--- config.mk ---
export PLATFORM = asap7
export DESIGN_NAME = adat_check_flat
export DESIGN_NICKNAME = d
export VERILOG_FILES = /design/src/rtl/qam_pkg.sv /design/src/rtl/adat_check_if.sv /design/src/rtl/adat_edge_det.sv /design/src/rtl/adat_check.sv /design/src/flat_wrapper.sv
export SDC_FILE = /design/constraint.sdc
export NUM_CORES = 1
export LEC_CHECK = 0
export BUFFER_PORTS_ARGS = -buffer_cell BUFx4_ASAP7_75t_R
export CAP_MARGIN = 20
export CORE_ASPECT_RATIO = 0.8
export CORE_MARGIN = 3
export CORE_UTILIZATION = 51
export CORNER = TC
export DETAILED_ROUTE_END_ITERATION = 6
export GPL_TIMING_DRIVEN = 0
export PLACE_DENSITY = 0.71
export SYNTH_ARGS = -nofsm -noshare
export SYNTH_HDL_FRONTEND = slang
export SYNTH_HIERARCHICAL = 1
export SYNTH_MINIMUM_KEEP_SIZE = 0
export SYNTH_SLANG_ARGS = --single-unit
export TNS_END_PERCENT = 1
--- constraint.sdc ---
# times in ps, capacitances in fF
create_clock -name clock -period 395 [get_ports clock]
set_clock_uncertainty 5 [all_clocks]
set_input_delay 59.25 -clock clock [delete_from_list [all_inputs] [get_ports clock]]
set_output_delay 59.25 -clock clock [all_outputs]
set_load 1 [all_outputs]
--- src/rtl/qam_pkg.sv ---
// Shared definitions for the serial test-data generator / checker pair and the QAM path.
package qam_pkg;

  localparam int              ADAT_PATTERN_W = 28;
  localparam logic [27:0]     ADAT_PATTERN   = 28'h6CC1555;
  localparam int              SYM_W          = 4;

  typedef enum logic [1:0] {
    HUNT   = 2'd0,
    CHECK  = 2'd1,
    LOCKED = 2'd2
  } adat_state_t;

endpackage

--- src/rtl/adat_check_if.sv ---
// Serial test-data link between the stream source and the checker.
// master: drives the serial bit, strobe and error clear; slave: the checker.
interface adat_check_if #(
  parameter int SYM_W = 4,
  parameter int ERR_W = 16
);
  logic             adat_be;
  logic             data_change;
  logic             clr_err;
  logic [SYM_W-1:0] symbol;
  logic             symbol_valid;
  logic             locked;
  logic             err_pulse;
  logic [ERR_W-1:0] bit_err_cnt;

  modport master (
    output adat_be, data_change, clr_err,
    input  symbol, symbol_valid, locked, err_pulse, bit_err_cnt
  );

  modport slave (
    input  adat_be, data_change, clr_err,
    output symbol, symbol_valid, locked, err_pulse, bit_err_cnt
  );
endinterface

--- src/rtl/adat_edge_det.sv ---
// Rising-edge detector for the new-bit strobe; a strobe held high yields one pulse.
module adat_edge_det (
  input  logic clock,
  input  logic reset,
  input  logic strobe,
  output logic rise
);
  logic strobe_q;

  // Remember last cycle's strobe level
  always_ff @(posedge clock or negedge reset) begin
    if (!reset) strobe_q <= 1'b0;
    else        strobe_q <= strobe;
  end

  assign rise = strobe & ~strobe_q;
endmodule

--- src/rtl/adat_check.sv ---
// Serial test-pattern checker: hunts for alignment to the fixed pattern, verifies
// one full period, then emits pattern-aligned symbols and counts bit errors.
//
// state  | meaning
// HUNT   | sliding the window, waiting for it to equal the pattern
// CHECK  | aligned once, verifying one full period without error
// LOCKED | verified; emitting symbols and counting bit errors
//
// Build option: define ADAT_CHECK_SAT_EN to make bit_err_cnt saturate at all-ones;
// otherwise it wraps.
module adat_check
  import qam_pkg::*;
#(
  parameter int                    PATTERN_W = ADAT_PATTERN_W,
  parameter logic [PATTERN_W-1:0]  PATTERN   = ADAT_PATTERN,
  parameter int                    SYM_W     = qam_pkg::SYM_W,
  parameter int                    LOSS_THR  = 4,
  parameter int                    ERR_W     = 16
) (
  input  logic         clock,
  input  logic         reset,
  adat_check_if.slave  bus
);
  localparam int PTR_W = $clog2(PATTERN_W);
  localparam int PER_W = $clog2(LOSS_THR + 1);

  adat_state_t          state;
  logic [PATTERN_W-1:0] window, window_next;
  logic [PTR_W-1:0]     ptr, ptr_next;
  logic [PER_W-1:0]     per_err;
  logic [SYM_W-1:0]     asm_q, sym_next, symbol_q;
  logic                 symbol_valid_q, locked_q, err_pulse_q;
  logic [ERR_W-1:0]     err_cnt, err_base;
  logic                 sample, bit_in, mismatch, at_wrap, sym_boundary;

  adat_edge_det u_edge (
    .clock  (clock),
    .reset  (reset),
    .strobe (bus.data_change),
    .rise   (sample)
  );

  function automatic logic [ERR_W-1:0] cnt_inc(input logic [ERR_W-1:0] v);
`ifdef ADAT_CHECK_SAT_EN
    return (v == '1) ? v : v + 1'b1;
`else
    return v + 1'b1;
`endif
  endfunction

  // Next window, expected-bit compare, pointer wrap and symbol boundary
  always_comb begin
    bit_in       = bus.adat_be;
    window_next  = {window[PATTERN_W-2:0], bit_in};
    mismatch     = (bit_in != PATTERN[ptr]);
    at_wrap      = (ptr == '0);
    ptr_next     = at_wrap ? PTR_W'(PATTERN_W - 1) : ptr - 1'b1;
    sym_next     = {asm_q[SYM_W-2:0], bit_in};
    sym_boundary = ((int'(ptr) % SYM_W) == 0);
    // A clear in the same cycle as an error is applied before the increment
    err_base     = bus.clr_err ? '0 : err_cnt;
  end

  // Alignment FSM, symbol assembler and error counter
  always_ff @(posedge clock or negedge reset) begin
    if (!reset) begin
      state          <= HUNT;
      window         <= '0;
      ptr            <= '0;
      per_err        <= '0;
      asm_q          <= '0;
      symbol_q       <= '0;
      symbol_valid_q <= 1'b0;
      locked_q       <= 1'b0;
      err_pulse_q    <= 1'b0;
      err_cnt        <= '0;
    end else begin
      symbol_valid_q <= 1'b0;
      err_pulse_q    <= 1'b0;
      err_cnt        <= err_base;
      if (sample) begin
        window <= window_next;
        case (state)
          HUNT: begin
            if (window_next == PATTERN) begin
              state <= CHECK;
              ptr   <= PTR_W'(PATTERN_W - 1);
            end
          end
          CHECK: begin
            if (mismatch) begin
              state <= HUNT;
            end else begin
              ptr <= ptr_next;
              // Last pattern bit verified: a full clean period has been seen
              if (at_wrap) begin
                state    <= LOCKED;
                locked_q <= 1'b1;
                per_err  <= '0;
              end
            end
          end
          LOCKED: begin
            ptr   <= ptr_next;
            asm_q <= sym_next;
            if (mismatch) begin
              err_pulse_q <= 1'b1;
              err_cnt     <= cnt_inc(err_base);
            end
            if (mismatch && (per_err == PER_W'(LOSS_THR - 1))) begin
              state    <= HUNT;
              locked_q <= 1'b0;
              window   <= '0;
              asm_q    <= '0;
              per_err  <= '0;
            end else begin
              if (sym_boundary) begin
                symbol_q       <= sym_next;
                symbol_valid_q <= 1'b1;
              end
              if (at_wrap)       per_err <= '0;
              else if (mismatch) per_err <= per_err + 1'b1;
            end
          end
          default: state <= HUNT;
        endcase
      end
    end
  end

  assign bus.symbol       = symbol_q;
  assign bus.symbol_valid = symbol_valid_q;
  assign bus.locked       = locked_q;
  assign bus.err_pulse    = err_pulse_q;
  assign bus.bit_err_cnt  = err_cnt;
endmodule
--- src/flat_wrapper.sv ---
// flat-port wrapper written by rule: the top's interface ports become plain ports
module adat_check_flat import qam_pkg::*;
#(
  parameter int                    PATTERN_W = ADAT_PATTERN_W,
  parameter logic [PATTERN_W-1:0]  PATTERN   = ADAT_PATTERN,
  parameter int                    SYM_W     = qam_pkg::SYM_W,
  parameter int                    LOSS_THR  = 4,
  parameter int                    ERR_W     = 16
)
  (clock, reset, bus_adat_be, bus_data_change, bus_clr_err, bus_symbol, bus_symbol_valid, bus_locked, bus_err_pulse, bus_bit_err_cnt);
  adat_check_if #(.SYM_W(SYM_W), .ERR_W(ERR_W)) bus_i ();
  input  logic clock;
  input  logic reset;
  input wire logic [$bits(bus_i.adat_be)-1:0] bus_adat_be;
  input wire logic [$bits(bus_i.data_change)-1:0] bus_data_change;
  input wire logic [$bits(bus_i.clr_err)-1:0] bus_clr_err;
  output wire logic [$bits(bus_i.symbol)-1:0] bus_symbol;
  output wire logic [$bits(bus_i.symbol_valid)-1:0] bus_symbol_valid;
  output wire logic [$bits(bus_i.locked)-1:0] bus_locked;
  output wire logic [$bits(bus_i.err_pulse)-1:0] bus_err_pulse;
  output wire logic [$bits(bus_i.bit_err_cnt)-1:0] bus_bit_err_cnt;
  assign bus_i.adat_be = bus_adat_be;
  assign bus_i.data_change = bus_data_change;
  assign bus_i.clr_err = bus_clr_err;
  assign bus_symbol = bus_i.symbol;
  assign bus_symbol_valid = bus_i.symbol_valid;
  assign bus_locked = bus_i.locked;
  assign bus_err_pulse = bus_i.err_pulse;
  assign bus_bit_err_cnt = bus_i.bit_err_cnt;
  adat_check #(.PATTERN_W(PATTERN_W), .PATTERN(PATTERN), .SYM_W(SYM_W), .LOSS_THR(LOSS_THR), .ERR_W(ERR_W)) u_core (.clock(clock), .reset(reset), .bus(bus_i));
endmodule
=== Yosys cells after proc, flatten, opt, wreduce, memory -nomap -nowiden ===
Memory sizes are Yosys's and may differ from the RTL's.
Index checks and enable logic that the tools add are counted.
Widths: inputs -> output; s select.

* Flip-flop bits (word level): 64
* Memories: 1
* Bits of input ports: 5
* Output and inout port bits: 23
* Bits in read-only memories: 32

{| class="wikitable"
|+ Memories
! memory !! depth !! bits a word !! read ports !! clocked after Yosys merged registers in !! write ports !! line !! RTL
|-
| (no name shown) || 32 || 1 || 1 || 0 || 0 || adat_check.sv:55 || <nowiki>mismatch = (bit_in != PATTERN[ptr]);</nowiki>
|}

* Magnitude comparators: 1
* Muxes and demuxes: 34
* Equal/unequal tests: 11
* Add/sub/neg operators: 3
* Bitwise operators: 3
* Reduce and logical (&&, ||, !) cells: 12

{| class="wikitable"
|+ Operators with widths
! kind !! count
|-
| $mux 16 || 4
|-
| $mux 27 || 2
|-
| $logic_not 32->1 || 1
|-
| $eq 28x27->1 const B || 1
|-
| $mux 3 || 6
|-
| $add 16x1->16 const B || 1
|-
| $mux 5 || 3
|-
| $pmux 5 s3 || 1
|-
| $reduce_and 4->1 || 3
|-
| $mux 1 || 11
|-
| $reduce_and 5->1 || 2
|-
| $mux 2 || 4
|-
| $lt 5x6->1 const B || 1
|-
| $ne 2x1->1 const B || 3
|-
| $pmux 2 s3 || 1
|-
| $pmux 3 s2 || 1
|-
| $logic_not 5->1 || 1
|-
| $sub 5x1->5 const B || 1
|-
| $ne 4x1->1 const B || 1
|-
| $add 3x1->3 const B || 1
|-
| $eq 3x2->1 const B || 1
|-
| $ne 3x1->1 const B || 1
|-
| $reduce_bool 3->1 || 1
|-
| $eq 2x1->1 const B || 1
|-
| other kinds (10) || 11
|}

=== Longest topological paths before layout ===
Gate-level depths: netlist (run 1).

* Depth in word-level cells: 7
* Gate-level depth with buffers: 9

=== Modules after synthesis ===
Netlist (run 1), hierarchy kept.

{| class="wikitable"
|+ Modules (own cells, without submodules)
! module !! instances !! area an instance (sq um) !! cells an instance
|-
| adat_check || 1 || 46.948 || 297
|-
| adat_edge_det || 1 || 0.569 || 3
|}

=== Worst setup path after synthesis (run 1) ===
No wires, ideal clock.

* Path kind: reg2reg
* Start point: reg u_core.ptr[0]
* End point: reg u_core.err_cnt[5], in the netlist u_core/bus.bit_err_cnt[5]
* Data required time: 364.5 ps
* Period minus slack after synthesis: 346.4 ps
* Stages on the path, launching flop included: 9
* Library setup time: 25.5 ps
* Slack: 48.6 ps
* Arrival: 315.9 ps
* Path buffers: 1
* Path through: DFFASRHQNx1 > INVx1 > NAND2x1 > OA211x2 > XNOR2x1 > BUFx6f > OR3x2 > OR5x1 > XNOR2x1

* Cells in the longest elaborated chain, start to end: 6

{| class="wikitable"
|+ Ends and longest elaborated chain
! what !! line !! RTL
|-
| from (decl) || adat_check.sv:29 || <nowiki>logic [PTR_W-1:0] ptr, ptr_next;</nowiki>
|-
| from (signal assigned) || adat_check.sv:87 || <nowiki>ptr <= PTR_W'(PATTERN_W - 1);</nowiki>
|-
| from (signal assigned) || adat_check.sv:94 || <nowiki>ptr <= ptr_next;</nowiki>
|-
| from (signal assigned) || adat_check.sv:104 || <nowiki>ptr <= ptr_next;</nowiki>
|-
| $mem_v2 32x1 || - ||
|-
| $mux 1 (not written as such) || adat_check.sv:55 ||
|-
| $ne 1x1->1 || adat_check.sv:55 ||
|-
| $mux 16 || adat_check.sv:106 || <nowiki>if (mismatch) begin</nowiki>
|-
| $mux 16 || adat_check.sv:83 || <nowiki>case (state)</nowiki>
|-
| $mux 16 || adat_check.sv:81 || <nowiki>if (sample) begin</nowiki>
|-
| to (signal assigned) || adat_check.sv:80 || <nowiki>err_cnt <= err_base;</nowiki>
|-
| to (signal assigned) || adat_check.sv:108 || <nowiki>err_cnt <= cnt_inc(err_base);</nowiki>
|-
| to (decl) || adat_check.sv:33 || <nowiki>logic [ERR_W-1:0] err_cnt, err_base;</nowiki>
|}

No other way between the ends. The select of a mux whose other input is x is not followed.
A chain may end at the register's enable or synchronous reset.

=== Final worst setup path (run 1) ===
* Start point: reg u_core.ptr[0]
* End point: reg u_core.window[13]

* Cells in the longest elaborated chain, start to end: 6

{| class="wikitable"
|+ Ends and longest elaborated chain
! what !! line !! RTL
|-
| $mem_v2 32x1 || - ||
|-
| $mux 1 (not written as such) || adat_check.sv:55 ||
|-
| $ne 1x1->1 || adat_check.sv:55 ||
|-
| $logic_and 1x1->1 || adat_check.sv:110 || <nowiki>if (mismatch && (per_err == PER_W'(LOSS_THR - 1))) begin</nowiki>
|-
| $mux 27 || adat_check.sv:110 ||
|-
| $mux 27 || adat_check.sv:83 ||
|-
| to (signal assigned) || adat_check.sv:82 || <nowiki>window <= window_next;</nowiki>
|-
| to (decl) || adat_check.sv:28 || <nowiki>logic [PATTERN_W-1:0] window, window_next;</nowiki>
|}

No other way between the ends. The select of a mux whose other input is x is not followed.

==> results.yml, run 1 <==
cells_and_area:
  nFillCells: 470
  register_area_um2: 24.26
  area_growth_pct: 19.15
  multi_input_comb_area_um2: 19.92
  post_route_cells_drive_above_1_share_pct: 25.99
  layout.nets: 405
  finalCoreUtilization_pct: 62.94
  antenna_cells_inserted: 0
placed_design:
  portBuffers: 26
  gpl.final_weighted_congestion: 0.5399
  hpwlAfterDp_um: 612.1
timing:
  setup-tns-final_ps: 0
  slew_headroom_pct: 48.66
  final-setup-viol-count: 0
  report.final.slew_viol_count: 0
  worst-slew-pin-transition_ps: 164.3
  timing.fmax_mhz: 2733
  min_period_ps: 365.9
  rsz0062_at_grt: "false"
  final_min_period_over_clock_period_pct: 92.63
  final_hold_violation_count: 0
clock_network:
  post-cts-setup-buffer-count: 0
  ctsRootBufferMaster: "BUFx4"
  htree_levels: 3
  post_cts.resized_instances: 0
  cts-root-to-sink-buffers: 2
  worst_skew_pair.late_latency_ps: 61
  numCtsBuffers: 9
  clock_net_sink_count: 64
  clk_pin_slew_ps: 22
  cts_tree: "done"
floorplanning:
  fp.dieH_um: 14.63
  row_count: 31
  design.portCount: 28
  initial_core_util_pct: 52.83
  core_area_um2: 89.94
  die_area_um2: 245.7
  die_x_um: 16.79
status:
  status: "complete, no violations"
yosys:
  ys.warnings.count: 34
  synth_most_common_cell: "DFFASRHQNx1"
  synth_commonest_cells: "64 x DFFASRHQNx1, 45 x INVx1, 31 x OAI22x1, 15 x OR3x1, 14 x NAND2x1"
  synthesis.area_per_instance_um2: 0.1584
  postSynth.topFlopCell: "DFFASRHQNx1"
  synth-seq-cells: 64
  synth.area.top_cells: "DFFASRHQNx1 51%, OAI22x1 9.5%, INVx1 4.1%"
  synthCells: 300
  async_flop_share_pct: 100.0
  yosysSeqAreaShare_pct: 51.06
  ys_types: 37
  yosys.area.top_type_share_pct: 51.06
  synth_largest_area_cell: "DFFASRHQNx1"
  synthesis.area_um2: 47.52
min_path:
  hold_class: "in2async"
power:
  worst_ir_drop_vdd_mv: 3.346
  total_leakage_power_nw: 41.34
  powerDensity_nw_per_um2: 8742
  combinationalPowerShare_pct: 28.3
  netSwitchingFraction_pct: 34.97
  internal-power_mw: 0.3218
  power.share.sequential_pct: 41.3
  pwr-share-clk_pct: 30.4
  p_switching_mw: 0.1731
run:
  timing.max_cap.violations: 0
drt:
  final_antenna_net_count: 0
  detailroute.via_count: 3081
  number_of_vias_per_cell_after_detailed_routing: 6.612
  drt_pre_antenna_iters: 2
  routed_wirelength_um: 831
  drc_errors: 0
  drt-initial-drc-count: 95
  avgRoutedWirePerCell_um: 1.783
worst_setup_path:
  crit_path_end_kind: "flip-flop"
  worst_ep_arrival_time_ps: 414
  startpoint_type: "flip-flop"
  cp_max_fanout: 10
  setup.worst_path.class: "reg2reg"
  cp_data_required_time_ps: 443
global_routing:
  wire_length_of_the_first_global_routing_pass_um: 1378
  grt_overflow_total: 0
  largest_net_degree_at_the_start_of_global_routing: 65
  grt_pass1_vias: 2766
  grt_util_all_layers_pct: 4.257
## layout make-up
class | instances | share of cell area, %
Tie cell | 64 | 4.945
Multi-Input combinational cell | 174 | 35.18
Timing Repair Buffer | 27 | 4.816
Buffer | 14 | 2.163
Clock buffer | 14 | 3.142
Tap cell | 62 | 3.193
Clock inverter | 1 | 0.1288
Sequential cell | 64 | 42.85
Inverter | 46 | 3.580
## timing repair
action                                  4_1_cts  5_1_grt
hold buffers                                  1        0
endpoints found under the setup margin        0        0
endpoints found under the hold margin         1        0
## stage by stage
| stage | cells | power [mW] | hold slack [ps] | cell area (um2) | setup WS [ps] |
|---|---|---|---|---|---|
| detailed placement | 450 | 0.3475 | 51.79 | 54.69 | 30.26 |
| finish | 466 | 0.4949 | 17.19 | 56.61 | 29.11 |
| global route | 466 | 0.5128 | 13.95 | 56.61 | 16.46 |
| global placement | 450 | 0.3455 | 51.41 | 54.69 | 32.53 |
| floorplan | 362 | 0.3268 | 33.09 | 50.23 | 48.65 |
| CTS | 466 | 0.4977 | 16.32 | 56.61 | 31.60 |
## final timing paths
path,from,end,slack [ps],depth (start not counted)
worst min-delay path,reset,u_core/ptr[1],17,1
max in group asynchronous,reset,u_core/bus.bit_err_cnt[10],321,1
worst min register to register,u_core/bus.symbol[0],u_core/bus.symbol[0],51,1
min in group clock,bus_data_change,u_core/u_edge/strobe_q,18,2
worst max register to register,u_core/ptr[0],u_core/window[13],29,9
worst max-delay path,u_core/ptr[0],u_core/window[13],29,9
## metal layers
layer  global-route usage (%)  wire (um)  part of all wire [%]  up-vias
M6                          0          0                     0        0
M4                      1.310         54                   6.5       24
M2                      10.11        346                    42     1759
M5                      1.028         20                   2.4        0
M7                          0          0                     0        -
M3                      8.220        410                    49      139
M1                          -          -                     -     1159
## registers in the layout, indices dropped and copies added (netlist names)
signal,count
u_core/state,2
u_core/bus.bit_err_cnt,16
u_core/per_err,3
u_core/bus.symbol_valid,1
u_core/u_edge/strobe_q,1
u_core/window,27
u_core/bus.locked,1
u_core/asm_q,3
u_core/ptr,5
u_core/bus.symbol,4
u_core/bus.err_pulse,1
## critical path: stages, from the launching register on
cell and delay [ps]:
DFFASRHQNx1 82, INVx1 25, NAND2x1 19, OA211x2 48, XNOR2x1 27, BUFx6f 24, OR3x1 37, NAND2x2 32
BUFx4f 37, OAI22x1 15
## layout by cell type (no fill, tap or decap), types with 2 or more instances in the layout
master and count:
AND3x1 8, XNOR2x2 12, AND4x1 6, OR5x1 4, BUFx10 3, OAI22x1 31, NAND2x1 14, NAND2x2 2
OA21x2 8, NOR2x1 11, AND2x2 8, AO21x1 7, OR4x1 8, OR3x1 15, XNOR2x1 5, OAI21x1 6
BUFx4f 2, BUFx2 11, AND5x1 7, TIEHIx1 64, INVx1 45, BUFx4 36, OA211x2 2, OR2x2 9
DFFASRHQNx1 64, OR4x2 2
## power groups by stage
stage / Clock (mW) / Sequential, mW / Combinational (mW)
final: 0.151 / 0.204 / 0.140
after global routing: 0.159 / 0.206 / 0.148
after CTS: 0.153 / 0.204 / 0.140
after detailed placement: 0 / 0.209 / 0.139
after floorplan: 0 / 0.204 / 0.123
after global placement: 0 / 0.208 / 0.138
## kinds of logic (layout without fill, tap and decap cells)
logic type | after synthesis | after routing | share of synthesized area (%)
other | 2 | 64 | 0.1841
and+or+nand+nor | 98 | 98 | 19.91
AOI/OAI and AO/OA | 59 | 59 | 16.11
buffers and inverters | 60 | 102 | 6.843
DFF | 64 | 64 | 51.06
xor gates and xnor gates | 17 | 17 | 5.891
Note: power is estimated with default switching activity, not from simulation.
==> run 2: changes to the inputs <==
--- a/config.mk
+++ b/config.mk
@@ -8,9 +8,10 @@
 export BUFFER_PORTS_ARGS = -buffer_cell BUFx4_ASAP7_75t_R
 export CAP_MARGIN = 20
 export CORE_ASPECT_RATIO = 0.8
-export CORE_MARGIN = 3
+export CORE_MARGIN = 1
 export CORE_UTILIZATION = 51
 export CORNER = TC
+export CTS_BUF_LIST = BUFx16f_ASAP7_75t_R
 export DETAILED_ROUTE_END_ITERATION = 6
 export GPL_TIMING_DRIVEN = 0
 export PLACE_DENSITY = 0.71
==> results.yml, run 2 (synthesis gave the netlist of run 1 again) <==
cells_and_area:
  top_library_cells_by_usage_in_the_layout_fill_and_taps_aside: "64 x DFFASRHQNx1, 64 x TIEHIx1, 47 x INVx1, 31 x OAI22x1, 27 x BUFx4"
  antenna_cells_inserted: 0
  largest_reg_flops: 27
  registers.top_by_ff_count: "u_core/window"
  area_growth_pct: 22.19
  finalInstanceArea_um2: 58.06
  layout.nets: 404
  post_route_cells_drive_above_1_share_pct: 25.50
  nFillCells: 461
clock_network:
  cts-root-to-sink-buffers: 2
  htree_levels: 3
  post_cts.resized_instances: 0
  clk_pin_slew_ps: 10
  post-cts-setup-buffer-count: 0
  cts_tree: "done"
  numCtsBuffers: 9
  clock_net_sink_count: 64
  worst_skew_pair.late_latency_ps: 47
  ctsRootBufferMaster: "BUFx16f"
  post_cts_hold_buffer_count: 0
drt:
  avgRoutedWirePerCell_um: 1.622
  drc_errors: 0
  number_of_vias_per_cell_after_detailed_routing: 6.573
  final_antenna_net_count: 0
  detailroute.via_count: 3063
  drt-initial-drc-count: 67
  routed_wirelength_um: 756
  drt_pre_antenna_iters: 2
timing:
  setup-tns-final_ps: 0
  timing.fmax_mhz: 2750
  final_hold_violation_count: 0
  slew_headroom_pct: 53.84
  rsz0062_at_grt: "false"
  min_period_ps: 363.6
  final-setup-viol-count: 0
  final_min_period_over_clock_period_pct: 92.06
  worst-slew-pin-transition_ps: 147.7
  report.final.slew_viol_count: 0
worst_setup_path:
  setup.reg_to_reg.worst_slack_ps: 31
  r2r_cells: 8
  worst_ep_arrival_time_ps: 385
  cp_max_fanout: 10
  startpoint_type: "flip-flop"
  cp_data_required_time_ps: 416
  crit_path_end_kind: "flip-flop"
  critical_path.reg2reg.startpoint: "u_core/ptr[0]"
  setup.worst_path.class: "reg2reg"
  critical_path.startpoint: "u_core/ptr[0]"
  critical_path.endpoint: "u_core/bus.bit_err_cnt[5]"
  crit-reg2reg-capture: "u_core/bus.bit_err_cnt[5]"
global_routing:
  grt_overflow_total: 0
  wire_length_of_the_first_global_routing_pass_um: 1279
  largest_net_degree_at_the_start_of_global_routing: 65
  grt_util_all_layers_pct: 7.208
  grt_pass1_vias: 2768
placed_design:
  portBuffers: 26
  hpwlAfterDp_um: 534.8
  gpl.final_weighted_congestion: 0.5672
  instance_area_after_placement_um2: 54.69
floorplanning:
  design.portCount: 28
  initial_core_util_pct: 52.83
  core_area_um2: 89.94
  die_area_um2: 136.0
  die_x_um: 12.79
  row_count: 31
  fp.dieH_um: 10.63
min_path:
  hold_class: "in2reg"
power:
  powerDensity_nw_per_um2: 10280
  total_leakage_power_nw: 43.98
  worst_ir_drop_vdd_mv: 5.188
run:
  timing.max_cap.violations: 0
status:
  status: "complete, no violations"
-- run 2: cell types whose count changed in the layout (fill, tap and decap cells not counted), moves of 2 or more --
cell,before,now
BUFx2,11,9
BUFx16f,0,9
BUFx4,36,27
BUFx10,3,0
INVx1,45,47
-- run 2: power by group --
part / internal [mW] / switching (mW) / total [mW]
Combinational: 0.0649 / 0.0740 / 0.139
Sequential: 0.174 / 0.0317 / 0.206
Clock: 0.162 / 0.0903 / 0.252
-- run 2: metal layers --
metal | global-route usage [%] | routed length, um | vias to the layer above
M2 | 17.32 | 310 | 1733
M1 | - | - | 1157
M6 | 0 | 0 | 0
M3 | 13.27 | 368 | 150
M7 | 0 | 0 | -
M4 | 2.851 | 56 | 23
M5 | 2.138 | 21 | 0
-- run 2: worst min path at each step --
stage / start / depth (start not counted) / slack, ps / to
after floorplan: reset / 0 / 33 / u_core/asm_q[0]
after global placement: u_core/window[26] / 1 / 51 / u_core/window[26]
after detailed placement: u_core/bus.symbol[0] / 1 / 52 / u_core/bus.symbol[0]
after CTS: bus_data_change / 1 / 18 / u_core/u_edge/strobe_q
after global routing: bus_data_change / 1 / 17 / u_core/u_edge/strobe_q
final: bus_data_change / 1 / 19 / u_core/u_edge/strobe_q
-- run 2: layout make-up --
| cell class | instances | area [um2] | share of cell area (%) |
|---|---|---|---|
| timing repair buffer | 26 | 2.654 | 4.571 |
| sequential | 64 | 24.26 | 41.79 |
| tie | 64 | 2.799 | 4.822 |
| clock inverter | 7 | 0.4811 | 0.8287 |
| tap | 62 | 1.808 | 3.114 |
| inverter | 46 | 2.027 | 3.491 |
| multi-input combinational | 174 | 19.92 | 34.30 |
| clock buffer | 9 | 2.887 | 4.972 |
| buffer | 14 | 1.225 | 2.109 |
-- run 2: stage by stage --
stage          setup slack, ps  instances  hold WS, ps  utilization, %  total power, mW
2_1_floorplan            48.65        362        33.09               -           0.3268
3_3_place_gp             31.74        450        51.24           60.80           0.3456
3_5_place_dp             28.06        450        52.38           60.80           0.3466
4_1_cts                  30.64        466        18.00           64.55           0.5997
5_1_grt                  20.49        466        16.87           64.55           0.6153
6_report                 31.38        466        19.20           64.55           0.5969
-- run 2: worst max-delay path, stage by stage (launching register included) --
cell	delay (ps)
DFFASRHQNx1	79
INVx1	25
NAND2x1	19
OA211x2	47
XNOR2x1	27
BUFx6f	24
OR3x2	45
OR5x1	55
XNOR2x1	14
==> run 3: changes to the inputs <==
--- a/config.mk
+++ b/config.mk
@@ -9,15 +9,14 @@
 export CAP_MARGIN = 20
 export CORE_ASPECT_RATIO = 0.8
 export CORE_MARGIN = 1
-export CORE_UTILIZATION = 51
+export CORE_UTILIZATION = 49
 export CORNER = TC
 export CTS_BUF_LIST = BUFx16f_ASAP7_75t_R
 export DETAILED_ROUTE_END_ITERATION = 6
 export GPL_TIMING_DRIVEN = 0
-export PLACE_DENSITY = 0.71
+export PLACE_DENSITY = 0.69
+export RECOVER_POWER = 50
 export SYNTH_ARGS = -nofsm -noshare
 export SYNTH_HDL_FRONTEND = slang
-export SYNTH_HIERARCHICAL = 1
-export SYNTH_MINIMUM_KEEP_SIZE = 0
 export SYNTH_SLANG_ARGS = --single-unit
 export TNS_END_PERCENT = 1
==> results.yml, run 3 <==
timing:
  slew_headroom_pct: 11.39
  min_period_ps: 379.2
  final_min_period_over_clock_period_pct: 95.99
  final-setup-viol-count: 0
  timing.fmax_mhz: 2637
  fin_worst_setup_slack_ps: 15.82
  final_hold_violation_count: 0
  worst-slew-pin-transition_ps: 283.5
  report.final.slew_viol_count: 0
  setup-tns-final_ps: 0
  rsz0062_at_grt: "false"
drt:
  final_antenna_net_count: 0
  drt-initial-drc-count: 86
  avgRoutedWirePerCell_um: 1.672
  detailroute.via_count: 3042
  m3_length_um: 356
  drc_errors: 0
  uppermost_routed_layer: "M5"
  number_of_vias_per_cell_after_detailed_routing: 6.642
  routed_wirelength_um: 766
  drt_pre_antenna_iters: 3
  wl_m2_um: 326
  wl_m4_um: 61
yosys:
  async_flop_share_pct: 100.0
  synth-compound-area-share_pct: 17.76
  synth.area.top_cells: "DFFASRHQNx1 52%, OAI22x1 8.8%, INVx1 4.3%"
  ys_types: 29
  synth_simple_gate_area_share_pct: 17.98
  ys.warnings.count: 1
  synthesis.area_per_instance_um2: 0.1585
  synth_most_common_cell: "DFFASRHQNx1"
  yosysSeqAreaShare_pct: 52.41
  synthesis.area_um2: 46.29
  synthCells: 292
  synth-seq-cells: 64
  post_synth_fa_ha_maj_area_fraction_pct: 0
  yosys.area.top_type_share_pct: 52.41
  synth_comb_area_leader: "simple AND/OR/NAND/NOR gates"
  synth_largest_area_cell: "DFFASRHQNx1"
  synth_commonest_cells: "64 x DFFASRHQNx1, 46 x INVx1, 28 x OAI22x1, 15 x NOR2x1"
  postSynth.topFlopCell: "DFFASRHQNx1"
  synthXorXnorAreaFrac_pct: 4.945
floorplanning:
  initial_core_util_pct: 51.21
  design.portCount: 28
  fp.dieH_um: 10.69
  core_area_um2: 90.40
  die_area_um2: 137.6
  die_x_um: 12.87
  row_count: 31
min_path:
  hold_class: "in2reg"
power:
  total_leakage_power_nw: 40.68
  totalPowerFinal_mw: 0.7096
  powerDensity_nw_per_um2: 12510
  worst_ir_drop_vdd_mv: 6.219
cells_and_area:
  top_library_cells_by_usage_in_the_layout_fill_and_taps_aside: "64 x DFFASRHQNx1, 64 x TIEHIx1, 46 x INVx1, 28 x OAI22x1, 25 x BUFx4"
  post_route_cells_drive_above_1_share_pct: 23.99
  antenna_cells_inserted: 0
  layout.nets: 397
  largest_reg_flops: 27
  area_growth_pct: 22.55
  registers.top_by_ff_count: "u_core.window"
clock_network:
  cts_tree: "done"
  htree_levels: 3
  numCtsBuffers: 9
  clk_pin_slew_ps: 10
  post_cts.resized_instances: 0
  clock_net_sink_count: 64
  cts-root-to-sink-buffers: 2
  post_cts_hold_buffer_count: 0
  ctsRootBufferMaster: "BUFx16f"
  worst_skew_pair.late_latency_ps: 49
  post-cts-setup-buffer-count: 0
placed_design:
  gpl.final_weighted_congestion: 0.5215
  post-place-ws_ps: 24.52
  hpwlAfterDp_um: 536.6
  portBuffers: 26
worst_setup_path:
  cp_max_fanout: 10
  setup.worst_path.class: "reg2reg"
  startpoint_type: "flip-flop"
  delay_of_the_slowest_cell_on_the_worst_path_ps: 79
  cp_data_required_time_ps: 412
  crit_top_cell: "BUFx3"
  critical_path.cell_chain: "INVx1 -> OA21x2 -> OA211x2 -> XNOR2x1 -> NOR2x1 -> AO21x1 -> BUFx3 -> BUFx3 -> OAI22x1"
  worst_ep_arrival_time_ps: 396
  crit_path_end_kind: "flip-flop"
  crit_slowest_cell: "DFFASRHQNx1"
  critical-path-top-delay-family: "compound AO/OA/AOI/OAI gates"
  crit_buf_inv: 3
status:
  status: "complete, no violations"
global_routing:
  grt_util_all_layers_pct: 7.355
  grt_pass1_vias: 2895
  grt_overflow_total: 0
  wire_length_of_the_first_global_routing_pass_um: 1312
  largest_net_degree_at_the_start_of_global_routing: 65
run:
  timing.max_cap.violations: 0
[run 3: layout make-up]
class / count / area, um2
tap: 62 / 1.808
multi-input combinational: 168 / 18.84
clock buffer: 9 / 2.887
clock inverter: 6 / 0.3645
tie: 64 / 2.799
inverter: 46 / 2.012
fill: 496 / 33.67
buffer: 13 / 1.137
timing repair buffer: 26 / 2.624
sequential: 64 / 24.26
[run 3: report_power, final]
part | internal (mW) | switching (mW) | leakage (nW) | total (mW)
Combinational | 0.0972 | 0.108 | 25.7 | 0.206
Sequential | 0.213 | 0.0455 | 10.0 | 0.259
Clock | 0.159 | 0.0856 | 4.94 | 0.245
[run 3: path summary, 6_finish.rpt]
| check | startpoint | end | slack, ps | cells past startpoint |
|---|---|---|---|---|
| worst min register to register | u_core.bus.locked | u_core.bus.locked | 54 | 1 |
| worst max-delay path | u_core.ptr[4] | u_core.window[14] | 16 | 9 |
| worst min-delay path | bus_data_change | u_core.u_edge.strobe_q | 18 | 1 |
| worst max register to register | u_core.ptr[4] | u_core.window[14] | 16 | 9 |
| min in group asynchronous | reset | u_core.bus.bit_err_cnt[12] | 60 | 1 |
| max in group asynchronous | reset | u_core.ptr[1] | 261 | 1 |
[run 3: metal layers]
metal / up-vias / global-route usage [%]
M7: - / 0
M3: 148 / 13.21
M5: 0 / 2.250
M6: 0 / 0
M2: 1737 / 18.12
M1: 1134 / -
M4: 23 / 2.764
[run 3: per-stage QoR]
stage | utilization [%] | hold WS (ps) | std cells | instance area, um2
6_report | 62.76 | 18.21 | 458 | 56.73
3_3_place_gp | 59.19 | 53.09 | 443 | 53.51
2_1_floorplan | - | 33.09 | 355 | 49.05
3_5_place_dp | 59.19 | 53.28 | 443 | 53.51
4_1_cts | 62.79 | 19.50 | 458 | 56.76
5_1_grt | 62.76 | 16.77 | 458 | 56.73
[run 3: cell families (layout without fill, tap and decap cells)]
family                    count (synthesis)  after routing
AOI/OAI and AO/OA                        65             65
xor gates and xnor gates                 14             14
buffers and inverters                    59            100
DFF                                      64             64
other                                     1             64
and+or+nand+nor                          89             89
